==> config.mk <==
export PLATFORM = ihp-sg13g2
export DESIGN_NAME = multi_tap_delay_scale_flat
export DESIGN_NICKNAME = d
export VERILOG_FILES = /design/src/rtl/mtds_pkg.sv /design/src/rtl/multi_tap_delay_scale_if.sv /design/src/rtl/mtds_history_ram.sv /design/src/rtl/multi_tap_delay_scale.sv /design/src/flat_wrapper.sv
export SDC_FILE = /design/constraint.sdc
export NUM_CORES = 2
export LEC_CHECK = 0
export ABC_CLOCK_PERIOD_IN_PS = 3500
export BUFFER_PORTS_ARGS = -buffer_cell sg13g2_buf_2
export CAP_MARGIN = 25
export CORE_MARGIN = 20
export CORE_UTILIZATION = 50
export DETAILED_ROUTE_END_ITERATION = 6
export PLACE_DENSITY = 0.73
export SLEW_MARGIN = 20
export SYNTH_ARGS = -nofsm -noshare
export SYNTH_HDL_FRONTEND = slang
export SYNTH_SLANG_ARGS = --single-unit
==> constraint.sdc <==
create_clock -name clk_in -period 3.5 [get_ports clk_in]
set_input_delay 0.7 -clock clk_in [delete_from_list [all_inputs] [get_ports clk_in]]
set_output_delay 0.7 -clock clk_in [all_outputs]
set_load 0.02 [all_outputs]
==> src/rtl/mtds_pkg.sv <==
`default_nettype none
// ============================================================================
// Module   : mtds_pkg
// Purpose  : Shared types, default parameter values and the result
//            reduction helper for the multi-tap delay-and-scale engine.
// Contents : mtds_state_e  - engine FSM states (IDLE, RUN, DRAIN)
//            c_def_*       - default parameter values
//            sat_trunc()   - reduce a wide signed result to out_w bits
// Macro    : MTDS_SATURATE_EN - clamp instead of wrapping in sat_trunc()
// Revision : 1.0 - initial release
// ============================================================================
package mtds_pkg;

  typedef enum logic [1:0] {
    IDLE  = 2'd0,
    RUN   = 2'd1,
    DRAIN = 2'd2
  } mtds_state_e;

  localparam int c_def_w         = 16;
  localparam int c_def_depth     = 256;
  localparam int c_def_n_taps    = 4;
  localparam int c_def_scale_w   = 9;
  localparam int c_def_frac_bits = 6;

  // Reduce a sign-extended value to an out_w-bit two's-complement range.
  // The result is returned sign-extended to 64 bits; callers keep the low
  // out_w bits.
  function automatic logic signed [63:0] sat_trunc(
    input logic signed [63:0] val,
    input int unsigned        out_w
  );
`ifdef MTDS_SATURATE_EN
    logic signed [63:0] hi;
    logic signed [63:0] lo;
    hi = (64'sd1 <<< (out_w - 1)) - 64'sd1;
    lo = -(64'sd1 <<< (out_w - 1));
    if (val > hi)
      return hi;
    else if (val < lo)
      return lo;
    else
      return val;
`else
    // Keep the low out_w bits and re-extend their sign bit.
    return (val <<< (64 - out_w)) >>> (64 - out_w);
`endif
  endfunction

endpackage
`default_nettype wire

==> src/rtl/multi_tap_delay_scale_if.sv <==
`default_nettype none
// ============================================================================
// Module   : multi_tap_delay_scale_if
// Purpose  : Sample/configuration/result bundle of the delay-and-scale engine.
// Ports    : ready_in    - new-sample strobe
//            signal_in   - signed input sample (W)
//            delays_in   - per-tap delays, tap k at [k*AW +: AW]
//            scales_in   - per-tap signed gains, tap k at [k*SCALE_W +: SCALE_W]
//            signal_out  - signed weighted sum (W)
//            done_out    - result-updated pulse
//            busy_out    - computation in progress
//            dropped_out - strobe-ignored pulse
// Modports : master (sample source side), slave (engine side)
// Revision : 1.0 - initial release
// ============================================================================
interface multi_tap_delay_scale_if
  import mtds_pkg::*;
#(
  parameter int W       = c_def_w,
  parameter int DEPTH   = c_def_depth,
  parameter int N_TAPS  = c_def_n_taps,
  parameter int SCALE_W = c_def_scale_w
);
  localparam int AW = $clog2(DEPTH);

  logic                        ready_in;
  logic [W-1:0]                signal_in;
  logic [N_TAPS*AW-1:0]        delays_in;
  logic [N_TAPS*SCALE_W-1:0]   scales_in;
  logic [W-1:0]                signal_out;
  logic                        done_out;
  logic                        busy_out;
  logic                        dropped_out;

  modport master (
    output ready_in, signal_in, delays_in, scales_in,
    input  signal_out, done_out, busy_out, dropped_out
  );

  modport slave (
    input  ready_in, signal_in, delays_in, scales_in,
    output signal_out, done_out, busy_out, dropped_out
  );

endinterface
`default_nettype wire

==> src/rtl/mtds_history_ram.sv <==
`default_nettype none
// ============================================================================
// Module   : mtds_history_ram
// Purpose  : DEPTH x W simple dual-port sample history, one write port and
//            one synchronous (one-cycle) read port. Contents are not reset.
// Ports    : clk_in  - clock
//            wr_en   - write strobe,  wr_addr / wr_data
//            rd_en   - read strobe,   rd_addr -> rd_data next cycle
// Revision : 1.0 - initial release
// ============================================================================
module mtds_history_ram
  import mtds_pkg::*;
#(
  parameter int W     = c_def_w,
  parameter int DEPTH = c_def_depth
)(
  input  logic                     clk_in,
  input  logic                     wr_en,
  input  logic [$clog2(DEPTH)-1:0] wr_addr,
  input  logic [W-1:0]             wr_data,
  input  logic                     rd_en,
  input  logic [$clog2(DEPTH)-1:0] rd_addr,
  output logic [W-1:0]             rd_data
);

  logic [W-1:0] r_mem [DEPTH];

  always_ff @(posedge clk_in) begin
    if (wr_en)
      r_mem[wr_addr] <= wr_data;
    if (rd_en)
      rd_data <= r_mem[rd_addr];
  end

endmodule
`default_nettype wire

==> src/rtl/multi_tap_delay_scale.sv <==
`default_nettype none
// ============================================================================
// Module   : multi_tap_delay_scale
// Purpose  : Multi-tap delay-and-scale engine. Each accepted sample is stored
//            in a circular history; the output is the floor-scaled sum of
//            N_TAPS delayed samples, each with its own signed gain.
// Ports    : clk_in    - clock, rising edge
//            rst_n_in  - asynchronous active-low reset
//            bus       - multi_tap_delay_scale_if.slave (sample in, result out)
// Macro    : MTDS_SATURATE_EN - clamp the result instead of wrapping it
// Revision : 1.0 - initial release
// ============================================================================
module multi_tap_delay_scale
  import mtds_pkg::*;
#(
  parameter int W         = c_def_w,
  parameter int DEPTH     = c_def_depth,
  parameter int N_TAPS    = c_def_n_taps,
  parameter int SCALE_W   = c_def_scale_w,
  parameter int FRAC_BITS = c_def_frac_bits
)(
  input  logic                    clk_in,
  input  logic                    rst_n_in,
  multi_tap_delay_scale_if.slave  bus
);

  localparam int AW    = $clog2(DEPTH);
  localparam int TW    = (N_TAPS > 1) ? $clog2(N_TAPS) : 1;
  localparam int PW    = W + SCALE_W;
  localparam int ACC_W = W + SCALE_W + $clog2(N_TAPS) + 1;

  localparam logic [TW-1:0] c_last_tap = TW'(N_TAPS - 1);
  localparam logic [AW:0]   c_fill_max = (AW + 1)'(DEPTH);

  mtds_state_e                r_state;
  logic [AW-1:0]              r_wr_ptr;
  logic [AW:0]                r_fill;
  logic [AW-1:0]              r_base;      // address the current sample went to
  logic [N_TAPS*AW-1:0]       r_delays;
  logic [N_TAPS*SCALE_W-1:0]  r_scales;
  logic [TW-1:0]              r_tap;
  logic                       r_rd_vld;    // RAM data this cycle belongs to a tap
  logic                       r_rd_mask;   // that tap pointed past the fill level
  logic signed [SCALE_W-1:0]  r_rd_scale;  // gain of that tap
  logic signed [ACC_W-1:0]    r_acc;
  logic [W-1:0]               r_signal_out;
  logic                       r_done;
  logic                       r_busy;
  logic                       r_dropped;

  logic                       w_accept;
  logic [AW-1:0]              w_cur_delay;
  logic [AW-1:0]              w_rd_addr;
  logic                       w_cur_masked;
  logic signed [W-1:0]        w_rd_data;
  logic signed [PW-1:0]       w_prod;
  logic signed [ACC_W-1:0]    w_addend;
  logic signed [ACC_W-1:0]    w_shift;
  logic signed [63:0]         w_shift_ext;

  assign w_accept     = (r_state == IDLE) && bus.ready_in;
  assign w_cur_delay  = r_delays[r_tap*AW +: AW];
  assign w_rd_addr    = r_base - w_cur_delay;
  // An entry d strobes back exists only once more than d samples arrived.
  assign w_cur_masked = ({1'b0, w_cur_delay} >= r_fill);

  assign w_prod   = w_rd_data * r_rd_scale;
  assign w_addend = r_rd_mask ? '0 : {{(ACC_W-PW){w_prod[PW-1]}}, w_prod};

  assign w_shift     = r_acc >>> FRAC_BITS;
  assign w_shift_ext = {{(64-ACC_W){w_shift[ACC_W-1]}}, w_shift};

  mtds_history_ram #(
    .W     (W),
    .DEPTH (DEPTH)
  ) u_history (
    .clk_in  (clk_in),
    .wr_en   (w_accept),
    .wr_addr (r_wr_ptr),
    .wr_data (bus.signal_in),
    .rd_en   (r_state == RUN),
    .rd_addr (w_rd_addr),
    .rd_data (w_rd_data)
  );

  always_ff @(posedge clk_in or negedge rst_n_in) begin
    if (!rst_n_in) begin
      r_state      <= IDLE;
      r_wr_ptr     <= '0;
      r_fill       <= '0;
      r_base       <= '0;
      r_delays     <= '0;
      r_scales     <= '0;
      r_tap        <= '0;
      r_rd_vld     <= 1'b0;
      r_rd_mask    <= 1'b0;
      r_rd_scale   <= '0;
      r_acc        <= '0;
      r_signal_out <= '0;
      r_done       <= 1'b0;
      r_busy       <= 1'b0;
      r_dropped    <= 1'b0;
    end else begin
      r_done    <= 1'b0;
      // Covers RUN and both DRAIN cycles, including the one that exits to IDLE.
      r_dropped <= (r_state != IDLE) && bus.ready_in;
      r_rd_vld  <= 1'b0;
      if (r_rd_vld)
        r_acc <= r_acc + w_addend;

      case (r_state)
        IDLE: begin
          // busy stays up through the done cycle and drops here
          r_busy <= bus.ready_in;
          if (bus.ready_in) begin
            r_base   <= r_wr_ptr;
            r_wr_ptr <= r_wr_ptr + 1'b1;
            if (r_fill != c_fill_max)
              r_fill <= r_fill + 1'b1;
            r_delays <= bus.delays_in;
            r_scales <= bus.scales_in;
            r_acc    <= '0;
            r_tap    <= '0;
            r_state  <= RUN;
          end
        end

        RUN: begin
          r_rd_vld   <= 1'b1;
          r_rd_mask  <= w_cur_masked;
          r_rd_scale <= r_scales[r_tap*SCALE_W +: SCALE_W];
          if (r_tap == c_last_tap)
            r_state <= DRAIN;
          else
            r_tap <= r_tap + 1'b1;
        end

        DRAIN: begin
          // First DRAIN cycle folds in the last tap; the second publishes.
          if (!r_rd_vld) begin
            r_signal_out <= W'(sat_trunc(w_shift_ext, W));
            r_done       <= 1'b1;
            r_state      <= IDLE;
          end
        end

        default: r_state <= IDLE;
      endcase
    end
  end

  assign bus.signal_out  = r_signal_out;
  assign bus.done_out    = r_done;
  assign bus.busy_out    = r_busy;
  assign bus.dropped_out = r_dropped;

endmodule
`default_nettype wire

==> src/flat_wrapper.sv <==
// flat-port wrapper written by rule: the top's interface ports become plain ports
module multi_tap_delay_scale_flat import mtds_pkg::*;
#(
  parameter int W         = c_def_w,
  parameter int DEPTH     = c_def_depth,
  parameter int N_TAPS    = c_def_n_taps,
  parameter int SCALE_W   = c_def_scale_w,
  parameter int FRAC_BITS = c_def_frac_bits
)
  (clk_in, rst_n_in, bus_ready_in, bus_signal_in, bus_delays_in, bus_scales_in, bus_signal_out, bus_done_out, bus_busy_out, bus_dropped_out);
  multi_tap_delay_scale_if #(.W(W), .DEPTH(DEPTH), .N_TAPS(N_TAPS), .SCALE_W(SCALE_W)) bus_i ();
  input  logic clk_in;
  input  logic rst_n_in;
  input wire logic [$bits(bus_i.ready_in)-1:0] bus_ready_in;
  input wire logic [$bits(bus_i.signal_in)-1:0] bus_signal_in;
  input wire logic [$bits(bus_i.delays_in)-1:0] bus_delays_in;
  input wire logic [$bits(bus_i.scales_in)-1:0] bus_scales_in;
  output wire logic [$bits(bus_i.signal_out)-1:0] bus_signal_out;
  output wire logic [$bits(bus_i.done_out)-1:0] bus_done_out;
  output wire logic [$bits(bus_i.busy_out)-1:0] bus_busy_out;
  output wire logic [$bits(bus_i.dropped_out)-1:0] bus_dropped_out;
  assign bus_i.ready_in = bus_ready_in;
  assign bus_i.signal_in = bus_signal_in;
  assign bus_i.delays_in = bus_delays_in;
  assign bus_i.scales_in = bus_scales_in;
  assign bus_signal_out = bus_i.signal_out;
  assign bus_done_out = bus_i.done_out;
  assign bus_busy_out = bus_i.busy_out;
  assign bus_dropped_out = bus_i.dropped_out;
  multi_tap_delay_scale #(.W(W), .DEPTH(DEPTH), .N_TAPS(N_TAPS), .SCALE_W(SCALE_W), .FRAC_BITS(FRAC_BITS)) u_core (.clk_in(clk_in), .rst_n_in(rst_n_in), .bus(bus_i));
endmodule
==> Word level (Yosys, flattened, before mapping) <==
Memory sizes are Yosys's and may differ from the RTL's. A register that Yosys moved wholly into a read port is not among the register bits.
Index checks and enable logic that the tools add are counted.
{ "word_totals": {"register_bits": 155, "mem_bits_rw": 4096, "output_inout_bits": 19, "wordCells": 61, "n_memories": 1} }
{ "classes": {"n_addsub": 5, "n_mul": 2, "order_cmp": 1, "eq_ne": 8, "shifts": 2, "n_mux": 16, "bitwise": 1, "reduce_logical": 10} }
{ "memory_table": {"columns": ["name", "depth", "width", "read_ports", "rd_clocked_by_memory_dff", "write_ports", "line", "source"], "rows": [
  ["u_core.u_history.r_mem", 256, 16, 1, 1, 1, "mtds_history_ram.sv:26", "logic [W-1:0] r_mem [DEPTH];"]
]} }
{ "ops": {"columns": ["cell", "count"], "rows": [
  ["28-bit 2-to-1 mux", 4],
  ["36-bit by 7-bit variable part select with 9-bit output", 1],
  ["32-bit by 6-bit variable part select with 8-bit output", 1],
  ["28-bit adder", 1],
  ["16-bit by 9-bit multiplier with 25-bit output", 1],
  ["2-bit 2-to-1 mux", 5],
  ["9-bit by 1-bit adder with 9-bit output, second input constant", 1],
  ["8-bit by 9-bit greater-or-equal comparator with 1-bit output", 1],
  ["9-bit inequality test, second input constant", 1],
  ["3-bit AND reduction", 3],
  ["8-bit by 1-bit adder with 8-bit output, second input constant", 1],
  ["8-bit subtractor", 1],
  ["2-bit by 4-bit multiplier with 6-bit output, second input constant", 1],
  ["2-bit inequality test, second input constant", 3],
  ["2-bit case mux with 3 select lines", 1],
  ["1-bit 2-to-1 mux", 5],
  ["2-bit == test, second input constant", 2],
  ["2-bit case mux with 2 select lines", 1],
  ["2-bit AND reduction", 2],
  ["2-bit nonzero test", 2],
  ["2-bit by 1-bit adder with 2-bit output, second input constant", 1],
  ["2-bit by 1-bit == test with 1-bit output, second input constant", 1],
  ["1-bit logical AND", 2],
  ["2-bit zero test", 1],
  ["other kinds (2)", 2]
]} }

==> Logic depth before layout (Yosys ltp) <==
{ "depth": {"ltp_word": 6, "mapped_depth": 35, "depth_no_buf": 22} }

==> Hierarchy <==
Synthesis repeated with hierarchy kept, for this count alone.
{ "unflattened": {"cells_unflattened": 14450, "hier_area_um2": 381743.5} }
{ "modules_own_cells": {"columns": ["module", "instances", "cells_per_inst", "area_per_inst_um2", "seq_area_each_um2"], "rows": [
  ["mtds_history_ram", 1, 12646, 356145.6, 201441.9],
  ["multi_tap_delay_scale", 1, 1804, 25597.9, 7299.3]
]} }

==> Worst setup path after synthesis <==
No wires, ideal clock.
{ "synth_path": {"path_kind": "reg2reg", "startpoint": "reg u_core.u_history.rd_data[2] (read register of u_core.u_history.r_mem)", "endpoint": "reg u_core.r_acc[21]", "arrival_time_ns": 3.741, "path_slack_ns": -0.362, "path_stages_with_launch": 34, "path_cell_list": "dfrbpq_1 > buf_16 > a22oi_1 > o21ai_1 > xnor2_1 > xnor2_1 > buf_8 > xor2_1 > xor2_1 > buf_8 > a21oi_2 > a221oi_1 > nand4_1 > buf_4 > a21o_1 > buf_8 > a21o_1 > buf_4 > a21o_1 > buf_4 > a21o_1 > buf_4 > nand3_1 > buf_2 > o21ai_1 > nor4_2 > a221oi_1 > buf_4 > o21ai_1 > nand4_1 > buf_4 > and3_1 > o21ai_1 > mux2_1"} }
{ "synth_via": {"elab_chain_cells": 6} }
{ "synth_lines": {"columns": ["element", "line", "source"], "rows": [
  ["start, declared", "mtds_history_ram.sv:23", "output logic [W-1:0] rd_data"],
  ["16-bit by 9-bit multiplier with 25-bit output (*)", "multi_tap_delay_scale.sv:67", "assign w_prod = w_rd_data * r_rd_scale;"],
  ["28-bit 2-to-1 mux (*)", "multi_tap_delay_scale.sv:68", "assign w_addend = r_rd_mask ? '0 : {{(ACC_W-PW){w_prod[PW-1]}}, w_prod};"],
  ["28-bit adder (*)", "multi_tap_delay_scale.sv:109", "r_acc <= r_acc + w_addend;"],
  ["28-bit 2-to-1 mux (*)", "multi_tap_delay_scale.sv:108", "if (r_rd_vld)"],
  ["28-bit 2-to-1 mux", "multi_tap_delay_scale.sv:115", "if (bus.ready_in) begin"],
  ["28-bit 2-to-1 mux (*)", "multi_tap_delay_scale.sv:111", "case (r_state)"],
  ["end signal, assigned", "multi_tap_delay_scale.sv:109", null],
  ["end, declared", "multi_tap_delay_scale.sv:45", "logic signed [ACC_W-1:0] r_acc;"]
]} }
Every way passes the cells marked *; elsewhere a longest branch is shown, timed or not.
A chain may end at the register's enable or synchronous reset.

==> Final worst setup path <==
{ "layout_path": {"startpoint": "reg u_core.u_history.rd_data[4] (read register of u_core.u_history.r_mem)", "endpoint": "reg u_core.r_acc[21]"} }
Same word-level chain as after synthesis.

==> impl_results.md <==
- Status: finished, violations left
- Failing checks: fanout limit, setup timing
- Antenna viol nets, final: 0
- Drt drc: 0
- Crit path max fanout: 7
- Gr ovfl total: 0
- Die area: between 800000 and 900000 µm²
- Worst-skew pair later-pin latency: around 580 ps
- Leak: approximately 21000 nW
- Crit. Startpoint: u_core.u_history.rd_data[4]
- Initial antenna violation count: 40
- Int Power: 0.172 W
- Largest area contributor in the netlist: dfrbpq_1
- RSZ-0062 raised after global routing: true
- Worst slack, placed: -592 ps
- CTS tree: done
- Max-fanout violation count: 7
- # rows: 225
- Buf/Inv on CP: 4
- PwrDens: about 520 nW/µm²
- RR Endpoint: u_core.r_acc[21]
- Share of the synthesized area in the top cell type: 0.569
- CP max stage cell: dfrbpq_2
- CP Capture Type: register
- Final WL: 759000 µm
- Final Setup Violations: 8
- # Taps: 0
- R2R cell count: 26
- Drt pass-1 iters: 5
- DIE WIDTH: about 900 µm
- Layout area overhead: 20.5%
- CP required: between 3000 and 4000 ps
- CTS clock-pin slew for the worst setup and hold paths: approximately 20 ps
- Seq pwr share: 0.309
- Reg area: approximately 210000 µm²
- Crit Path Category: reg -> reg
- Vias: roughly 120k
- Crit path capture: u_core.r_acc[21]
- Clock sinks: 4261
- Placed wire-length estimate: approximately 580000 µm
- Slew Viols, Final: 0
- Final Hold Fails: 0
- Num CTS Buffers: 730
- Max-Cap Viols: 0
- Core Box Area: around 730000 µm²
- Final WS setup: -442 ps
- Final core utilization: 0.607
- Seq/Total Area, Yosys: 0.569
- DR iter-0 viols: between 6000 and 7000
- Fin crit share: 1.13
- Switching power total: around 0.056 W
- Via/cell ratio: roughly 6.3
- Post-synthesis cell type count: 38
- Combined area of the multi-input logic cells: 145000 µm²
- CTS hold repair buffers: 0
- Family with the most delay on the worst path: compound AO/OA/AOI/OAI gates
- Routed len/inst: between 30 and 40 µm
- Nets: between 15000 and 20000
- Net Sw Frac: 0.245
- RD Place Congestion: 0.484
- Comb power frac: 0.487
- CTS Buffer Depth: 5
- Post-Syn Area per Cell: 27.8 µm²
- Fillers: 33100
- Clock skew: roughly 22 ps
- Synthesized area: about 370000 µm²
- Setup crit start kind: register
- First-pass GRT wire length: between 1000000 and 1500000 µm
- Peak VDD IR: about 14 mV
- Top-level I/O count: 106
- Port Buf Inserts: approximately 110
- GRT Util Overall: 0.118
- Critical path depth: 26
- Htree depth: 7
- Seq cells post-synth: approximately 4300
- Main area contributors after synthesis: dfrbpq_1 57%, mux2_1 21%, mux4_1 14%, buf_1 3.1%, xnor2_1 0.90%
- Hold WC Path Type: reg -> reg
- Largest net degree at the start of global routing: 17
- Worst Tran Pin Value: 839 ps
- Max-slew headroom: 0.666
- Chip Height: between 800 and 900 µm
- Initial core utilization: 0.504
- Synth Instances: between 10000 and 15000
- R2R setup slack: -440 ps
- Share of cells above drive strength 1: 0.0805
- Clock Tree Root: buf_16
- CP peak stage delay: roughly 240 ps
- Vias in the first global route: 130000
- Worst Path Arrival: between 4000 and 5000 ps
- Post-route minimum period: approximately 4000 ps
- Setup TNS: -2200 ps
- YS warnings: 1
- Fmax: between 200 and 300 MHz
- Worst R2R Start: u_core.u_history.rd_data[4]
- Clock power frac: 0.204
-- kinds of logic after synthesis --
kind of cell    after synthesis  synth area share
simple gates               1001            0.0225
other cells                   1         0.0000198
buf+inv                    1710            0.0355
compound gates              354           0.00990
xor+xnor                    286            0.0113
flops                      4261             0.569
mux                        5600             0.352
-- worst min-delay path by stage --
| stage | from | endpoint | slack (ps) | depth (start not counted) |
|---|---|---|---|---|
| final | u_core.r_fill[8] | u_core.r_fill[8] | 280 | 1 |
| after global routing | bus_ready_in | u_core.bus.dropped_out | 50 | 2 |
| after CTS | bus_ready_in | u_core.bus.dropped_out | 50 | 2 |
| after detailed placement | u_core.r_fill[8] | u_core.r_fill[8] | 280 | 1 |
| after global placement | u_core.r_fill[8] | u_core.r_fill[8] | 270 | 1 |
| after floorplan | u_core.r_fill[8] | u_core.r_fill[8] | 260 | 1 |
-- cells in the mapped netlist, drive strengths merged --
cell / count
or2: 52
tiehi: 1
and4: 3
mux4: 1377
a21o: 37
buf: 1652
xor2: 58
inv: 58
and2: 60
nand3: 50
nor2: 351
and3: 14
nand4: 34
nor2b: 27
nand2: 272
nor4: 13
mux2: 4223
a221oi: 34
xnor2: 228
nand3b: 13
o21ai: 147
a21oi: 90
dfrbpq: 4261
or3: 13
nor3: 59
a22oi: 46
or4: 2
nand2b: 38
-- power groups by stage --
stage | clock network, W | registers [W] | logic (W)
6_report | 0.0466 | 0.0705 | 0.111
2_1_floorplan | 0 | 0.0705 | 0.0867
3_5_place_dp | 0 | 0.0710 | 0.110
4_1_cts | 0.0466 | 0.0705 | 0.110
3_3_place_gp | 0 | 0.0709 | 0.110
5_1_grt | 0.0484 | 0.0706 | 0.115
-- registers in the layout, summed over array words and instances, names as in the netlist, 2 cells and up --
| signal | cells |
|---|---|
| u_core.r_tap | 2 |
| u_core.r_delays | 32 |
| u_core.r_base | 8 |
| u_core.u_history.rd_data | 16 |
| u_core.bus.signal_out | 16 |
| u_core.r_scales | 36 |
| u_core.r_state | 2 |
| u_core.r_acc | 22 |
| u_core.r_fill | 9 |
| u_core.u_history.r_mem | 4096 |
| u_core.r_wr_ptr | 8 |
| u_core.r_rd_scale | 9 |
-- cell type report --
cell class / count / share of cell area
inverter: 58 / 0.000714
sequential: 4261 / 0.472
clock inverter: 2 / 0.0000287
tie: 4112 / 0.0675
timing repair buffer: 2767 / 0.0535
multi-input combinational: 7241 / 0.329
clock buffer: 751 / 0.0771
antenna: 15 / 0.000185
-- per-stage QoR --
| stage | hold slack [ps] | power, W | area (µm²) | cells |
|---|---|---|---|---|
| 2_1_floorplan | 260 | 0.157 | 397000 | 17300 |
| 5_1_grt | 47.9 | 0.234 | 442000 | 19200 |
| 6_report | 282 | 0.228 | 442000 | 19200 |
| 3_3_place_gp | 270 | 0.181 | 407000 | 18400 |
| 3_5_place_dp | 275 | 0.181 | 407000 | 18400 |
| 4_1_cts | 51.1 | 0.228 | 442000 | 19200 |
-- metal layers --
layer | part of all wire | GRT usage | up-vias | routed length [µm]
Metal5 | 0.00059 | 0 | - | 447
Metal4 | 0.032 | 0.00466 | 38 | 24100
Metal3 | 0.46 | 0.202 | 2073 | 353000
Metal2 | 0.50 | 0.273 | 56900 | 382000
Metal1 | - | - | 61100 | -
-- layout by cell type (no fill, tap or decap), types with 36 or more instances in the layout --
| cell type | n |
|---|---|
| and2_1 | 60 |
| nor3_1 | 49 |
| tiehi | 4112 |
| inv_1 | 59 |
| buf_4 | 118 |
| buf_1 | 2037 |
| a22oi_1 | 46 |
| nor2_1 | 345 |
| o21ai_1 | 147 |
| buf_16 | 757 |
| nand3_1 | 50 |
| nand2_1 | 259 |
| a21oi_1 | 76 |
| nand2b_1 | 38 |
| buf_8 | 94 |
| mux2_1 | 4222 |
| a21o_1 | 36 |
| mux4_1 | 1377 |
| or2_1 | 52 |
| xnor2_1 | 228 |
| xor2_1 | 58 |
| dfrbpq_1 | 4251 |
| buf_2 | 512 |
-- timing repair --
action | in CTS | in global routing
gates resized for setup | 34 | 51
setup buffers | 75 | 40
endpoints found under the setup margin | 18 | 26
cloned | 0 | 0
pin swaps | 71 | 72
No activity file was read; power rests on OpenSTA's default activity.
